===== config.mk =====
export PLATFORM = asap7
export DESIGN_NAME = param_processor
export DESIGN_NICKNAME = d
export VERILOG_FILES = /design/src/rtl/param_processor_pkg.sv /design/src/rtl/param_processor_alu.sv /design/src/rtl/param_processor.sv
export SDC_FILE = /design/constraint.sdc
export NUM_CORES = 1
export LEC_CHECK = 0
export ABC_AREA = 0
export BUFFER_PORTS_ARGS = -buffer_cell BUFx2_ASAP7_75t_R
export CAP_MARGIN = 10
export CORE_MARGIN = 1.5
export CORE_UTILIZATION = 55
export CORNER = BC
export CTS_CLUSTER_SIZE = 40
export DETAILED_ROUTE_END_ITERATION = 7
export PLACE_DENSITY = 0.74
export SYNTH_ARGS = -nofsm -noshare
export SYNTH_HDL_FRONTEND = slang
export SYNTH_SLANG_ARGS = --single-unit

===== constraint.sdc =====
# times in ps, capacitances in fF
create_clock -name clk -period 1020 [get_ports clk]
set_clock_uncertainty 5 [all_clocks]
set_input_delay 51 -clock clk [delete_from_list [all_inputs] [get_ports clk]]
set_output_delay 51 -clock clk [all_outputs]
set_load 5 [all_outputs]

===== src/rtl/param_processor_pkg.sv =====
// param_processor_pkg: opcodes, FSM states and error bit positions shared by the processor
package param_processor_pkg;
  typedef enum logic [2:0] {
    OP_ADD  = 3'd0,
    OP_SUB  = 3'd1,
    OP_AND  = 3'd2,
    OP_OR   = 3'd3,
    OP_XOR  = 3'd4,
    OP_SHL  = 3'd5,
    OP_MOV  = 3'd6,
    OP_HALT = 3'd7
  } op_e;
  typedef enum logic [2:0] {
    S_IDLE  = 3'd0,
    S_FETCH = 3'd1,
    S_EXEC  = 3'd2,
    S_DONE  = 3'd3,
    S_ERROR = 3'd4
  } state_e;
  localparam int ERR_CARRY  = 0;
  localparam int ERR_BORROW = 1;
  localparam int ERR_PC     = 2;
  localparam int ERR_CFG    = 3;
endpackage


===== src/rtl/param_processor_alu.sv =====
// proc_alu: combinational ALU with carry (ADD/SHL) and borrow (SUB) flags
module proc_alu
  import param_processor_pkg::*;
#(
  parameter int DATA_W = 8
) (
  input  op_e               op,
  input  logic [DATA_W-1:0] a,
  input  logic [DATA_W-1:0] b,
  output logic [DATA_W-1:0] result,
  output logic              carry,
  output logic              borrow
);
  logic [DATA_W:0] sum, diff;
  assign sum    = {1'b0, a} + {1'b0, b};
  assign diff   = {1'b0, a} - {1'b0, b};
  assign carry  = op == OP_ADD ? sum[DATA_W] : op == OP_SHL ? a[DATA_W-1] : 1'b0;
  assign borrow = op == OP_SUB && diff[DATA_W];
  // result mux; HALT produces zero and is never written back
  always_comb begin
    result = '0;
    case (op)
      OP_ADD:  result = sum[DATA_W-1:0];
      OP_SUB:  result = diff[DATA_W-1:0];
      OP_AND:  result = a & b;
      OP_OR:   result = a | b;
      OP_XOR:  result = a ^ b;
      OP_SHL:  result = {a[DATA_W-2:0], 1'b0};
      OP_MOV:  result = a;
      default: result = '0;
    endcase
  end
endmodule


===== src/rtl/param_processor.sv =====
// param_processor: host-loaded register/program processor with a 2-cycle fetch/execute FSM
module param_processor
  import param_processor_pkg::*;
#(
  parameter int DATA_W     = 8,
  parameter int NREG       = 4,
  parameter int PROG_DEPTH = 8,
  localparam int REG_AW    = $clog2(NREG),
  localparam int PC_W      = $clog2(PROG_DEPTH),
  localparam int INSTR_W   = 3 + 3 * REG_AW,
  localparam int CFG_AW    = REG_AW > PC_W ? REG_AW : PC_W
) (
  input  logic               clk,
  input  logic               reset_b,
  input  logic               cfg_wr,
  input  logic               cfg_prog,
  input  logic [CFG_AW-1:0]  cfg_addr,
  input  logic [DATA_W-1:0]  cfg_data,
  input  logic [INSTR_W-1:0] prog_data,
  input  logic               enable,
  input  logic [REG_AW-1:0]  out_sel,
  output logic [DATA_W-1:0]  data_out,
  output logic               cfg_ack,
  output logic               busy,
  output logic               done,
  output logic [3:0]         error
);
  state_e              state, next;
  logic                en_q, en_q2, start;
  logic [PC_W-1:0]     pc;
  logic [INSTR_W-1:0]  instr;
  logic [DATA_W-1:0]   regs [NREG];
  logic [INSTR_W-1:0]  prog [PROG_DEPTH];
  op_e                 op;
  logic [REG_AW-1:0]   dst, src1, src2;
  logic [DATA_W-1:0]   result;
  logic                carry, borrow;
  assign op    = op_e'(instr[INSTR_W-1 -: 3]);
  assign dst   = instr[3*REG_AW-1 -: REG_AW];
  assign src1  = instr[2*REG_AW-1 -: REG_AW];
  assign src2  = instr[REG_AW-1:0];
  assign start = en_q & ~en_q2;
  assign busy  = state == S_FETCH || state == S_EXEC;
  assign done  = state == S_DONE;
  proc_alu #(.DATA_W(DATA_W)) u_alu (
    .op    (op),
    .a     (regs[src1]),
    .b     (regs[src2]),
    .result(result),
    .carry (carry),
    .borrow(borrow)
  );
  // state register
  always_ff @(posedge clk or negedge reset_b)
    if (!reset_b) state <= S_IDLE;
    else state <= next;
  // next state: a low enable aborts a run; the last program word without HALT is an error
  always_comb begin
    next = state;
    case (state)
      S_IDLE, S_DONE, S_ERROR: next = start ? S_FETCH : state;
      S_FETCH: next = !enable ? S_IDLE : S_EXEC;
      S_EXEC:  next = !enable ? S_IDLE : op == OP_HALT ? S_DONE :
                      pc == PC_W'(PROG_DEPTH - 1) ? S_ERROR : S_FETCH;
      default: next = S_IDLE;
    endcase
  end
  // datapath: enable edge detect, config writes, fetch latch, execute writeback, flags, output
  always_ff @(posedge clk or negedge reset_b)
    if (!reset_b) begin
      en_q     <= 1'b0;
      en_q2    <= 1'b0;
      cfg_ack  <= 1'b0;
      data_out <= '0;
      pc       <= '0;
      instr    <= '0;
      error    <= '0;
      for (int i = 0; i < NREG; i++) regs[i] <= '0;
      for (int i = 0; i < PROG_DEPTH; i++) prog[i] <= '0;
    end else begin
      en_q     <= enable;
      en_q2    <= en_q;
      cfg_ack  <= cfg_wr & ~busy;
      data_out <= regs[out_sel];
      if (start && !busy) begin
        pc    <= '0;
        error <= '0;
      end
      if (cfg_wr && busy) error[ERR_CFG] <= 1'b1;
      if (cfg_wr && !busy && cfg_prog) prog[cfg_addr[PC_W-1:0]] <= prog_data;
      if (cfg_wr && !busy && !cfg_prog) regs[cfg_addr[REG_AW-1:0]] <= cfg_data;
      if (state == S_FETCH) instr <= prog[pc];
      if (state == S_EXEC && op != OP_HALT) begin
        regs[dst] <= result;
        if (carry) error[ERR_CARRY] <= 1'b1;
        if (borrow) error[ERR_BORROW] <= 1'b1;
        if (next == S_FETCH) pc <= pc + PC_W'(1);
        if (next == S_ERROR) error[ERR_PC] <= 1'b1;
      end
    end
endmodule

==> results of run 1 <==
[final cells by class]
cell class	instances	area share, %
Multi-Input combinational cell	669	48.1
Sequential cell	134	35.5
Tie cell	134	4.10
Inverter	114	3.51
Clock buffer	21	2.74
Timing Repair Buffer	48	2.65
Tap cell	112	2.28
Clock inverter	11	1.05
[path summary, 6_finish.rpt]
kind                             start       end  slack [ps]  depth (start not counted)
min                            reset_b  prog[47]           2                          2
max                           instr[2]  regs[31]         603                         12
min reg2reg                       en_q     en_q2          28                          1
min in group clk           cfg_data[1]  regs[17]           3                          2
max in group asynchronous      reset_b  prog[23]         891                          3
max reg2reg                   instr[2]  regs[31]         603                         12
[cells in the mapped netlist (10+ instances only)]
cell / number
MAJx2: 11
NOR2x1: 115
NAND2x1: 74
AND2x2: 39
DFFASRHQNx1: 134
OA211x2: 73
INVx1: 112
BUFx2: 51
AO221x1: 19
OA21x2: 16
AND3x1: 38
AO21x1: 141
OR2x2: 18
AO22x1: 22
OR3x1: 27
AO32x1: 10
[what timing repair did]
action,4_1_cts,5_1_grt
hold buffers,3,1
setup endpoints to repair,0,0
hold endpoints to repair,4,17
[flip-flops by register name (all words and copies together), names as in the netlist]
name	cells
pc	3
state	3
prog	72
cfg_ack	1
en_q2	1
error	4
regs	32
en_q	1
data_out	8
instr	9
[per-layer routing]
metal | track usage (%) | vias up | wire [um]
M1 | - | 3522 | -
M6 | 0 | 0 | 0
M7 | 0 | - | 0
M4 | 2.50 | 59 | 313
M2 | 22.1 | 5319 | 955
M3 | 22.7 | 638 | 1570
M5 | 1.80 | 0 | 47
[per-stage QoR]
| stage | hold slack [ps] | worst slack (ps) |
|---|---|---|
| global placement | 30.6 | 614 |
| global route | 0.114 | 591 |
| CTS | 1.05 | 608 |
| floorplan | 29.1 | 685 |
| detailed placement | 31.2 | 608 |
| finish | 1.56 | 603 |
[worst max-delay path, cell delays in order, from the launching register on]
cell         delay [ps]
DFFASRHQNx1          81
INVx1                56
OA211x2              52
NOR2x2               17
MAJx2                27
AOI21x1              17
OAI21x1              18
MAJx2                21
FAx1                 25
AO22x1               24
OR3x1                26
AO221x1              22
AO21x1               16
[power by group]
group	switching (mW)	internal (mW)	leakage, nW
Sequential	0.111	0.327	15.5
Combinational	0.484	0.485	50.7
Clock	0.0911	0.114	4.52
[logic make-up after synthesis]
family	share of synthesized area (%)
DFF	39.3
other	0.0338
AOI/OAI and AO/OA	28.9
xor gates and xnor gates	1.24
buffers and inverters	7.47
and+or+nand+nor	21.6
adders and majority gates	1.43
==> metrics.txt, run 1 <==
Chip Width approximately 18 um; async set-reset flop share out of synthesis 100%; CP arrival between 400 and 500 ps; area of the multi-input gates 68.8 um2; proportion of netlist area held by the largest area contributor about two fifths; crit path max fanout 14; ys flop type DFFASRHQNx1; total grt overflow 0; via count approximately 9500; Mapped Cells approximately 980; Yosys reg bits about 130; register area share after synthesis roughly 39%; Tot GR Track Use roughly a tenth; clock net sink count 134; H-tree level count 4; Pleak around 71 nW; RSZ-0062 raised after global routing false; die area about 340 um2; Synth area leaders DFFASRHQNx1 (39%), AO21x1 (9.5%), NOR2x1 (7.8%); Post-Route WL slightly below 3000 um; status finished clean; Resize count post-CTS 0; flip-flop and latch area a little over 50 um2; kind of critical path register to register; PwrDens about 11000 nW/um2; row cnt 56; startpoint class of the critical path register; cts bufs inserted 17; Rel. slew slack about two fifths; leading cell type in the layout, fill and taps excluded AO21x1; Max Cap Viol 0; Root Driver BUFx4; first-pass GRT wire length around 4400 um; Syn. warnings 1; top cell type by total area after synthesis DFFASRHQNx1; post-layout util between 60 and 70%; vias in the first global route between 8000 and 9000; share of layout cells above drive strength 1 between 20% and 30%; Vias/cell 7.67; post-CTS setup buffers 0; Final min period 417 ps; Worst Tran Pin Value around 200 ps; Antenna Cells 0; I/O Buffers 41; Antenna Nets Post-Route 0; Worst Hold Class primary input to asynchronous set/reset pin; Die Y 18.3 um; clk slew on worst S/H paths between 10 and 15 ps; Syn Std Cell Area between 100 and 150 um2; peak supply drop between 3 and 4 mV; TritonRoute pass-1 iters 4; final instance area about 140 um2; Syn Area/Cell 0.133 um2; Final nets 1147; layout filler cell count around 1300; CTS tree done; crit end category register; Placed Instances between 1000 and 1500; detailed placement HPWL between 2000 and 2500 um; largest net degree at the start of global routing 83; Area Growth Syn to Fin 10.6%; total negative slack 0 ps; initial core utilization a little under three fifths; Clk Latency, worst-skew pair 64 ps; final hold violation count 0; dpl cell area 137 um2; core box area between 200 and 250 um2; IO Count 42; Clock Tree Buf Depth 2; DR iter-0 viols around 220; Worst Path Required 1072 ps; Setup violations, final 0; fin crit share about two fifths; Synth cell types 42; Non-Filler Instances about 1200; commonest cells after routing, fill and taps aside AO21x1 (141), DFFASRHQNx1 (134), TIEHIx1 (134), NOR2x1 (115), INVx1 (112); Slew Limit Fails 0; final total power about 1.6 mW; Avg WL per Cell roughly 2.3 um; GP Congestion 0.605; Max Fclk 2.40 GHz; Residual DRC 0
Power figures use the tool's default switching activity.
==> inputs of run 2 (changes only) <==
- ABC_AREA: 0 -> 1
- PLACE_DENSITY: 0.74 -> 0.75
- clock period: 1020 -> 440 ps (I/O delays scaled with it)
==> run 2 against run 1 <==
Compared with the run above: combinational power is 110% higher; critical path type unchanged; largest cell class unchanged; largest power group unchanged; sequential power is 96% higher; clock power grew 130%; synthesized cell count fell by 2.3%.
==> metrics.txt, run 2 <==
Mapped Cells 954 (was 976); M3 Use GR 22.2% (was 22.7%); Worst Path Required 483 ps (was 1072 ps); Vias/cell 7.05 (was 7.67); via count 9251 (was 9538); ys flop type DFFASRHQNx1 (unchanged); vias in the first global route 8336 (was 8475); share of layout cells above drive strength 1 18.5% (was 23.4%); first-pass GRT wire length 4310 um (was 4420 um); register area share after synthesis 40.3% (was 39.3%); top cell type by total area after synthesis DFFASRHQNx1 (unchanged); I/O Buffers 41 (unchanged); clk slew on worst S/H paths 12 ps (was 13 ps); Yosys reg bits 134 (unchanged); Root Driver BUFx4 (unchanged); Max Fclk 2.63 GHz (was 2.40 GHz); cts bufs inserted 17 (unchanged); core box area 225 um2 (was 231 um2); Synth area leaders DFFASRHQNx1 (40%), AO21x1 (15%), NOR2x1 (11%) (was DFFASRHQNx1 (39%), AO21x1 (9.5%), NOR2x1 (7.8%)); gr busiest metal M2 (was M3); TritonRoute pass-1 iters 4 (unchanged); async set-reset flop share out of synthesis 100% (unchanged); Top reg by flops prog (unchanged); Syn Std Cell Area 126 um2 (was 129 um2); Post-Route WL 2700 um (was 2890 um); GP Congestion 0.611 (was 0.605); initial core utilization 56.1% (was 56.0%); GR Util M2 23.5% (was 22.1%); M4 GRT Util 1.90% (was 2.50%); status finished clean (unchanged); crit end category register (unchanged); row cnt 55 (was 56); Worst Hold Class primary input to register (was primary input to asynchronous set/reset pin); IO Count 42 (unchanged); peak supply drop 12.2 mV (was 3.08 mV); clock net sink count 134 (unchanged); Syn. warnings 1 (unchanged); Chip Width 18.1 um (was 18.3 um); Setup violations, final 0 (unchanged); Largest regs prog x72, regs x32, instr x9 (unchanged); commonest cells after routing, fill and taps aside AO21x1 (222), NOR2x1 (163), DFFASRHQNx1 (134), TIEHIx1 (134), BUFx2 (121) (was AO21x1 (141), DFFASRHQNx1 (134), TIEHIx1 (134), NOR2x1 (115), INVx1 (112)); Clk Latency, worst-skew pair 66 ps (was 64 ps); Post-synth top cells AO21x1 (222), NOR2x1 (163), DFFASRHQNx1 (134) (was AO21x1 (141), DFFASRHQNx1 (134), NOR2x1 (115)); Residual DRC 0 (unchanged); proportion of netlist area held by the largest area contributor 40.3% (was 39.3%); Die Y 18.1 um (was 18.3 um); DR iter-0 viols 183 (was 218); Final nets 1218 (was 1147); M4 WL post-DR 254 um (was 313 um); die area 329 um2 (was 336 um2); Avg WL per Cell 2.06 um (was 2.32 um); crit path max fanout 10 (was 14); Antenna Cells 0 (unchanged); CP arrival 424 ps (was 469 ps); RSZ-0062 raised after global routing false (unchanged); detailed placement HPWL 1940 um (was 2050 um); Max Cap Viol 0 (unchanged); Clock Tree Buf Depth 2 (unchanged); kind of critical path register to register (unchanged); Antenna Nets Post-Route 0 (unchanged); post-CTS setup buffers 0 (unchanged); total grt overflow 0 (unchanged); CTS tree done (unchanged); post-layout util 65.3% (was 61.9%); M2 Wirelength 952 um (was 955 um); H-tree level count 4 (unchanged); Tot GR Track Use 10.2% (about the same); leading cell type in the layout, fill and taps excluded AO21x1 (unchanged); Worst Tran Pin Value 205 ps (was 197 ps); largest net degree at the start of global routing 61 (was 83); fin crit share 86.5% (was 40.9%); PwrDens 22900 nW/um2 (was 11300 nW/um2); Synth cell types 39 (was 42); most common cell in the netlist AO21x1 (unchanged); routed wl M3 1450 um (was 1570 um); Largest register FFs 72 (unchanged); Pleak 69.1 nW (was 70.7 nW); final hold violation count 0 (unchanged); Final min period 381 ps (was 417 ps); startpoint class of the critical path register (unchanged); Rel. slew slack 35.9% (was 38.4%); total negative slack 0 ps (unchanged); Syn Area/Cell 0.132 um2 (was 0.133 um2); Slew Limit Fails 0 (unchanged); Area Growth Syn to Fin 16.4% (was 10.6%)
==> run 2: final cells by class <==
type	count	area (um2)
fill	1189	77.8
multi-input combinational	667	66.4
sequential	134	50.8
timing repair buffer	130	9.84
tie	134	5.86
inverter	105	4.83
clock buffer	18	3.54
tap	110	3.21
clock inverter	14	2.25
==> run 2: worst max-delay path, stage by stage, from the launching register on <==
cell and delay [ps]:
DFFASRHQNx1 77, INVx4 25, OAI21x1 13, NOR2x1 10, NOR2x1 17, NAND2x1 23
INVx1 13, NOR2x1 15, AND2x2 19, AOI21x1 11, OA21x2 20, FAx1 27
AND2x2 19, AOI221x1 10, NAND2x1 14, AO21x1 15, AOI21x1 16, OAI21x1 13
==> run 2: metrics by stage <==
| stage | total power, mW | area (um2) | hold WS (ps) | worst slack [ps] | cells |
|---|---|---|---|---|---|
| after floorplan | 2.66 | 132 | 0.0965 | 102 | 1087 |
| after global placement | 2.84 | 135 | 21.0 | 68.9 | 1198 |
| after detailed placement | 2.85 | 135 | 21.0 | 61.5 | 1199 |
| after CTS | 3.35 | 146 | 0.0870 | 57.5 | 1308 |
| after global routing | 3.47 | 147 | 1.25 | 43.6 | 1312 |
| final | 3.36 | 147 | 3.47 | 59.4 | 1312 |
==> run 2: cell families after synthesis <==
logic type / count (synthesis) / synth area share [%]
buffers and inverters: 152 / 7.02
adders and majority gates: 4 / 0.532
AOI/OAI and AO/OA: 375 / 31.0
and+or+nand+nor: 280 / 20.1
other: 1 / 0.0347
xor gates and xnor gates: 8 / 1.02
DFF: 134 / 40.3
==> run 2: report_power, final <==
part	internal, mW	leakage, nW	switching [mW]
combinational	0.799	49.1	1.23
clock	0.249	4.46	0.218
sequential	0.673	15.5	0.185
==> run 2: worst paths after layout <==
path                       endpoint     start  cells after the start  slack, ps
hold / removal                 en_q    enable                      5          3
setup reg to reg           regs[15]  instr[3]                     17         59
min in group asynchronous  prog[70]   reset_b                      5          5
hold reg to reg               en_q2      en_q                      1         27
setup / recovery           regs[15]  instr[3]                     17         59
max in group asynchronous  error[1]   reset_b                      5        381
==> run 2: routing by layer <==
metal	vias to the layer above	share of wire, %
M7	-	0
M6	0	0
M5	0	1.6
M4	53	9.4
M3	523	54
M2	5118	35
M1	3557	-
==> run 2: what timing repair did <==
action	4_1_cts	5_1_grt
endpoints found under the hold margin	148	8
resized for setup	0	0
hold buffers	77	4
==> inputs of run 3 (changes only) <==
- PLACE_DENSITY: 0.75 -> 0.74
- SYNTH_HIERARCHICAL: default -> 1
- SYNTH_MINIMUM_KEEP_SIZE: default -> 0
==> run 3 against run 2 <==
Compared with the run above: worst setup slack worse by 5.1 ps; flip-flop and latch count unchanged; worst hold slack worse by 3.1 ps; design area grew 12%; largest power group unchanged; critical endpoint is now regs[18].
==> metrics.txt, run 3 <==
Psw 1.53 mW (was 1.63 mW); Clock Tree Buf Depth 2 (unchanged); M2 Wirelength 1080 um (was 952 um); ys flop type DFFASRHQNx1 (unchanged); final instance area 164 um2 (was 147 um2); Placed Instances 1337 (was 1199); leading cell type in the layout, fill and taps excluded AO21x1 (unchanged); async set-reset flop share out of synthesis 100% (unchanged); Area Growth Syn to Fin 12.9% (was 16.4%); largest net degree at the start of global routing 73 (was 61); crit-path cells INVx1, AO21x1, AO21x1, NAND2x1, FAx1, INVx1, FAx1, OR4x1, AND4x1, NAND2x1, AND2x2, AOI21x1, BUFx2, NAND2x1 (was INVx4, OAI21x1, NOR2x1, NOR2x1, NAND2x1, INVx1, NOR2x1, AND2x2, AOI21x1, OA21x2, FAx1, AND2x2, AOI221x1, NAND2x1, AO21x1, AOI21x1, OAI21x1); most frequent CP cell NAND2x1 (was NOR2x1); cts bufs inserted 17 (unchanged); total grt overflow 0 (unchanged); Chip Width 19.2 um (was 18.1 um); Tot GR Track Use 10.0% (was 10.2%); GP Congestion 0.604 (was 0.611); Largest register FFs 72 (unchanged); proportion of netlist area held by the largest area contributor 35.0% (was 40.3%); max incr delay on CP 66 ps (was 77 ps); register area share after synthesis 35.0% (was 40.3%); family with the most delay on the worst path simple AND/OR/NAND/NOR gates (unchanged); detailed placement HPWL 2030 um (was 1940 um); Residual DRC 0 (unchanged); Worst Path Buf+Inv 3 (was 2); TritonRoute pass-1 iters 4 (unchanged); Syn Area/Cell 0.131 um2 (was 0.132 um2); Worst Tran Pin Value 198 ps (was 205 ps); Avg WL per Cell 2.10 um (was 2.06 um); Post-synth top cells AO21x1 (252), NAND2x1 (203), DFFASRHQNx1 (134) (was AO21x1 (222), NOR2x1 (163), DFFASRHQNx1 (134)); Syn Std Cell Area 145 um2 (was 126 um2); Vias/cell 7.21 (was 7.05); final worst slack 54.3 ps (was 59.4 ps); top cell type by total area after synthesis DFFASRHQNx1 (unchanged); startpoint class of the critical path register (unchanged); Largest regs prog x72, regs x32, instr x9 (unchanged); Max Cap Viol 0 (unchanged); Power Internal 1.69 mW (was 1.72 mW); status finished clean (unchanged); die area 370 um2 (was 329 um2); CP arrival 429 ps (was 424 ps); Clk network pwr share 15.2% (was 13.9%); dpl cell area 152 um2 (was 135 um2); CTS tree done (unchanged); Clk Latency, worst-skew pair 65 ps (was 66 ps); combinational share of power 59.8% (was 60.5%); Mapped Cells 1107 (was 954); I/O Buffers 41 (unchanged); DR iter-0 viols 263 (was 183); Resize count post-CTS 0 (unchanged); post-CTS setup buffers 0 (unchanged); total negative slack 0 ps (unchanged); clock net sink count 134 (unchanged); Post-Route WL 3030 um (was 2700 um); share of layout cells above drive strength 1 18.7% (was 18.5%); commonest cells after routing, fill and taps aside AO21x1 (252), NAND2x1 (203), DFFASRHQNx1 (134), TIEHIx1 (134), BUFx2 (112) (was AO21x1 (222), NOR2x1 (163), DFFASRHQNx1 (134), TIEHIx1 (134), BUFx2 (121)); kind of critical path register to register (unchanged); IO Count 42 (unchanged); Root Driver BUFx4 (unchanged); H-tree level count 4 (unchanged); core box area 258 um2 (was 225 um2); Min Hold Slack 0.368 ps (was 3.47 ps); Synth cell types 39 (unchanged); Top reg by flops prog (unchanged); Antenna Cells 0 (unchanged); Slew Limit Fails 0 (unchanged); fin crit share 87.7% (was 86.5%); crit end category register (unchanged); Worst Path Required 483 ps (about the same); vias in the first global route 9469 (was 8336); via count 10383 (was 9251); PwrDens 19700 nW/um2 (was 22900 nW/um2); final total power 3.23 mW (was 3.36 mW); Worst Hold Class primary input to asynchronous set/reset pin (was primary input to register); Synth area leaders DFFASRHQNx1 (35%), AO21x1 (15%), NAND2x1 (12%) (was DFFASRHQNx1 (40%), AO21x1 (15%), NOR2x1 (11%)); final hold violation count 0 (unchanged); sw frac 47.5% (was 48.7%); Final nets 1340 (was 1218); Setup violations, final 0 (unchanged); Final min period 386 ps (was 381 ps); hold_buf cts 71 (was 77); most common cell in the netlist AO21x1 (unchanged); Non-Filler Instances 1441 (was 1312); routed wl M3 1640 um (was 1450 um); area of the multi-input gates 82.2 um2 (was 66.4 um2); post-layout util 63.4% (was 65.3%); Antenna Nets Post-Route 0 (unchanged); peak supply drop 9.56 mV (was 12.2 mV); row cnt 59 (was 55); Pleak 84.9 nW (was 69.1 nW); crit path max fanout 10 (unchanged); Yosys reg bits 134 (unchanged); clk slew on worst S/H paths 19 ps (was 12 ps); M4 WL post-DR 257 um (was 254 um); flip-flop and latch area 50.8 um2 (unchanged); Syn. warnings 33 (was 1); Flop pwr share 25.1% (was 25.6%); first-pass GRT wire length 4810 um (was 4310 um); top sig layer M5 (unchanged); slowest stage cell, crit path DFFASRHQNx1 (unchanged); Max Fclk 2.59 GHz (was 2.63 GHz); layout filler cell count 1361 (was 1189); DP Worst Slack 74.7 ps (was 61.5 ps); initial core utilization 56.2% (was 56.1%); Rel. slew slack 38.2% (was 35.9%); Die Y 19.2 um (was 18.1 um); RSZ-0062 raised after global routing false (unchanged)
-- run 3: worst reg2reg max path, stage delays in order (launching register included) --
cell and delay (ps):
DFFASRHQNx1 66, INVx1 37, AO21x1 18, AO21x1 12
NAND2x1 25, FAx1 33, INVx1 14, FAx1 49
OR4x1 29, AND4x1 15, NAND2x1 15, AND2x2 21
AOI21x1 6, BUFx2 17, NAND2x1 8
-- run 3: worst paths after layout --
kind	startpoint	endpoint	slack (ps)	cells after the start
worst min-delay path	reset_b	prog[44]	0.4	5
worst max register to register	instr[1]	regs[18]	54	14
max in group asynchronous	reset_b	regs[25]	382	5
worst max-delay path	instr[1]	regs[18]	54	14
worst min register to register	error[2]	error[2]	33	1
min in group clk	prog_data[1]	prog[64]	2	4
-- run 3: area by class of cell --
cell class	instances	area share [%]
multi-input cells	789	50.2
flip-flops and latches	134	31.0
repair buffers	126	5.99
tie cells	134	3.58
inverters	108	2.92
clock buffers	18	2.16
well taps	118	2.10
clock inverters	14	2.00
-- run 3: kinds of logic (layout without fill, tap and decap cells) --
| kind of cell | Yosys count | in the layout | synth area share [%] |
|---|---|---|---|
| buffers and inverters | 183 | 266 | 8.27 |
| and+or+nand+nor | 406 | 406 | 29.9 |
| AOI/OAI and AO/OA | 365 | 365 | 24.7 |
| adders and majority gates | 3 | 3 | 0.422 |
| other | 1 | 134 | 0.0302 |
| xor gates and xnor gates | 15 | 15 | 1.69 |
| DFF | 134 | 134 | 35.0 |
-- run 3: metal layers --
metal | vias up | global-route usage [%]
M2 | 5783 | 22.2
M6 | 0 | 0
M5 | 0 | 1.78
M1 | 3934 | -
M7 | - | 0
M3 | 614 | 22.5
M4 | 52 | 1.82
-- run 3: power by group through the flow --
stage,clock [mW],sequential (mW),combinational [mW]
finish,0.489,0.809,1.93
global route,0.507,0.821,2.01
CTS,0.491,0.809,1.92
detailed placement,0,0.820,1.90
global placement,0,0.816,1.89
floorplan,0,0.775,1.80
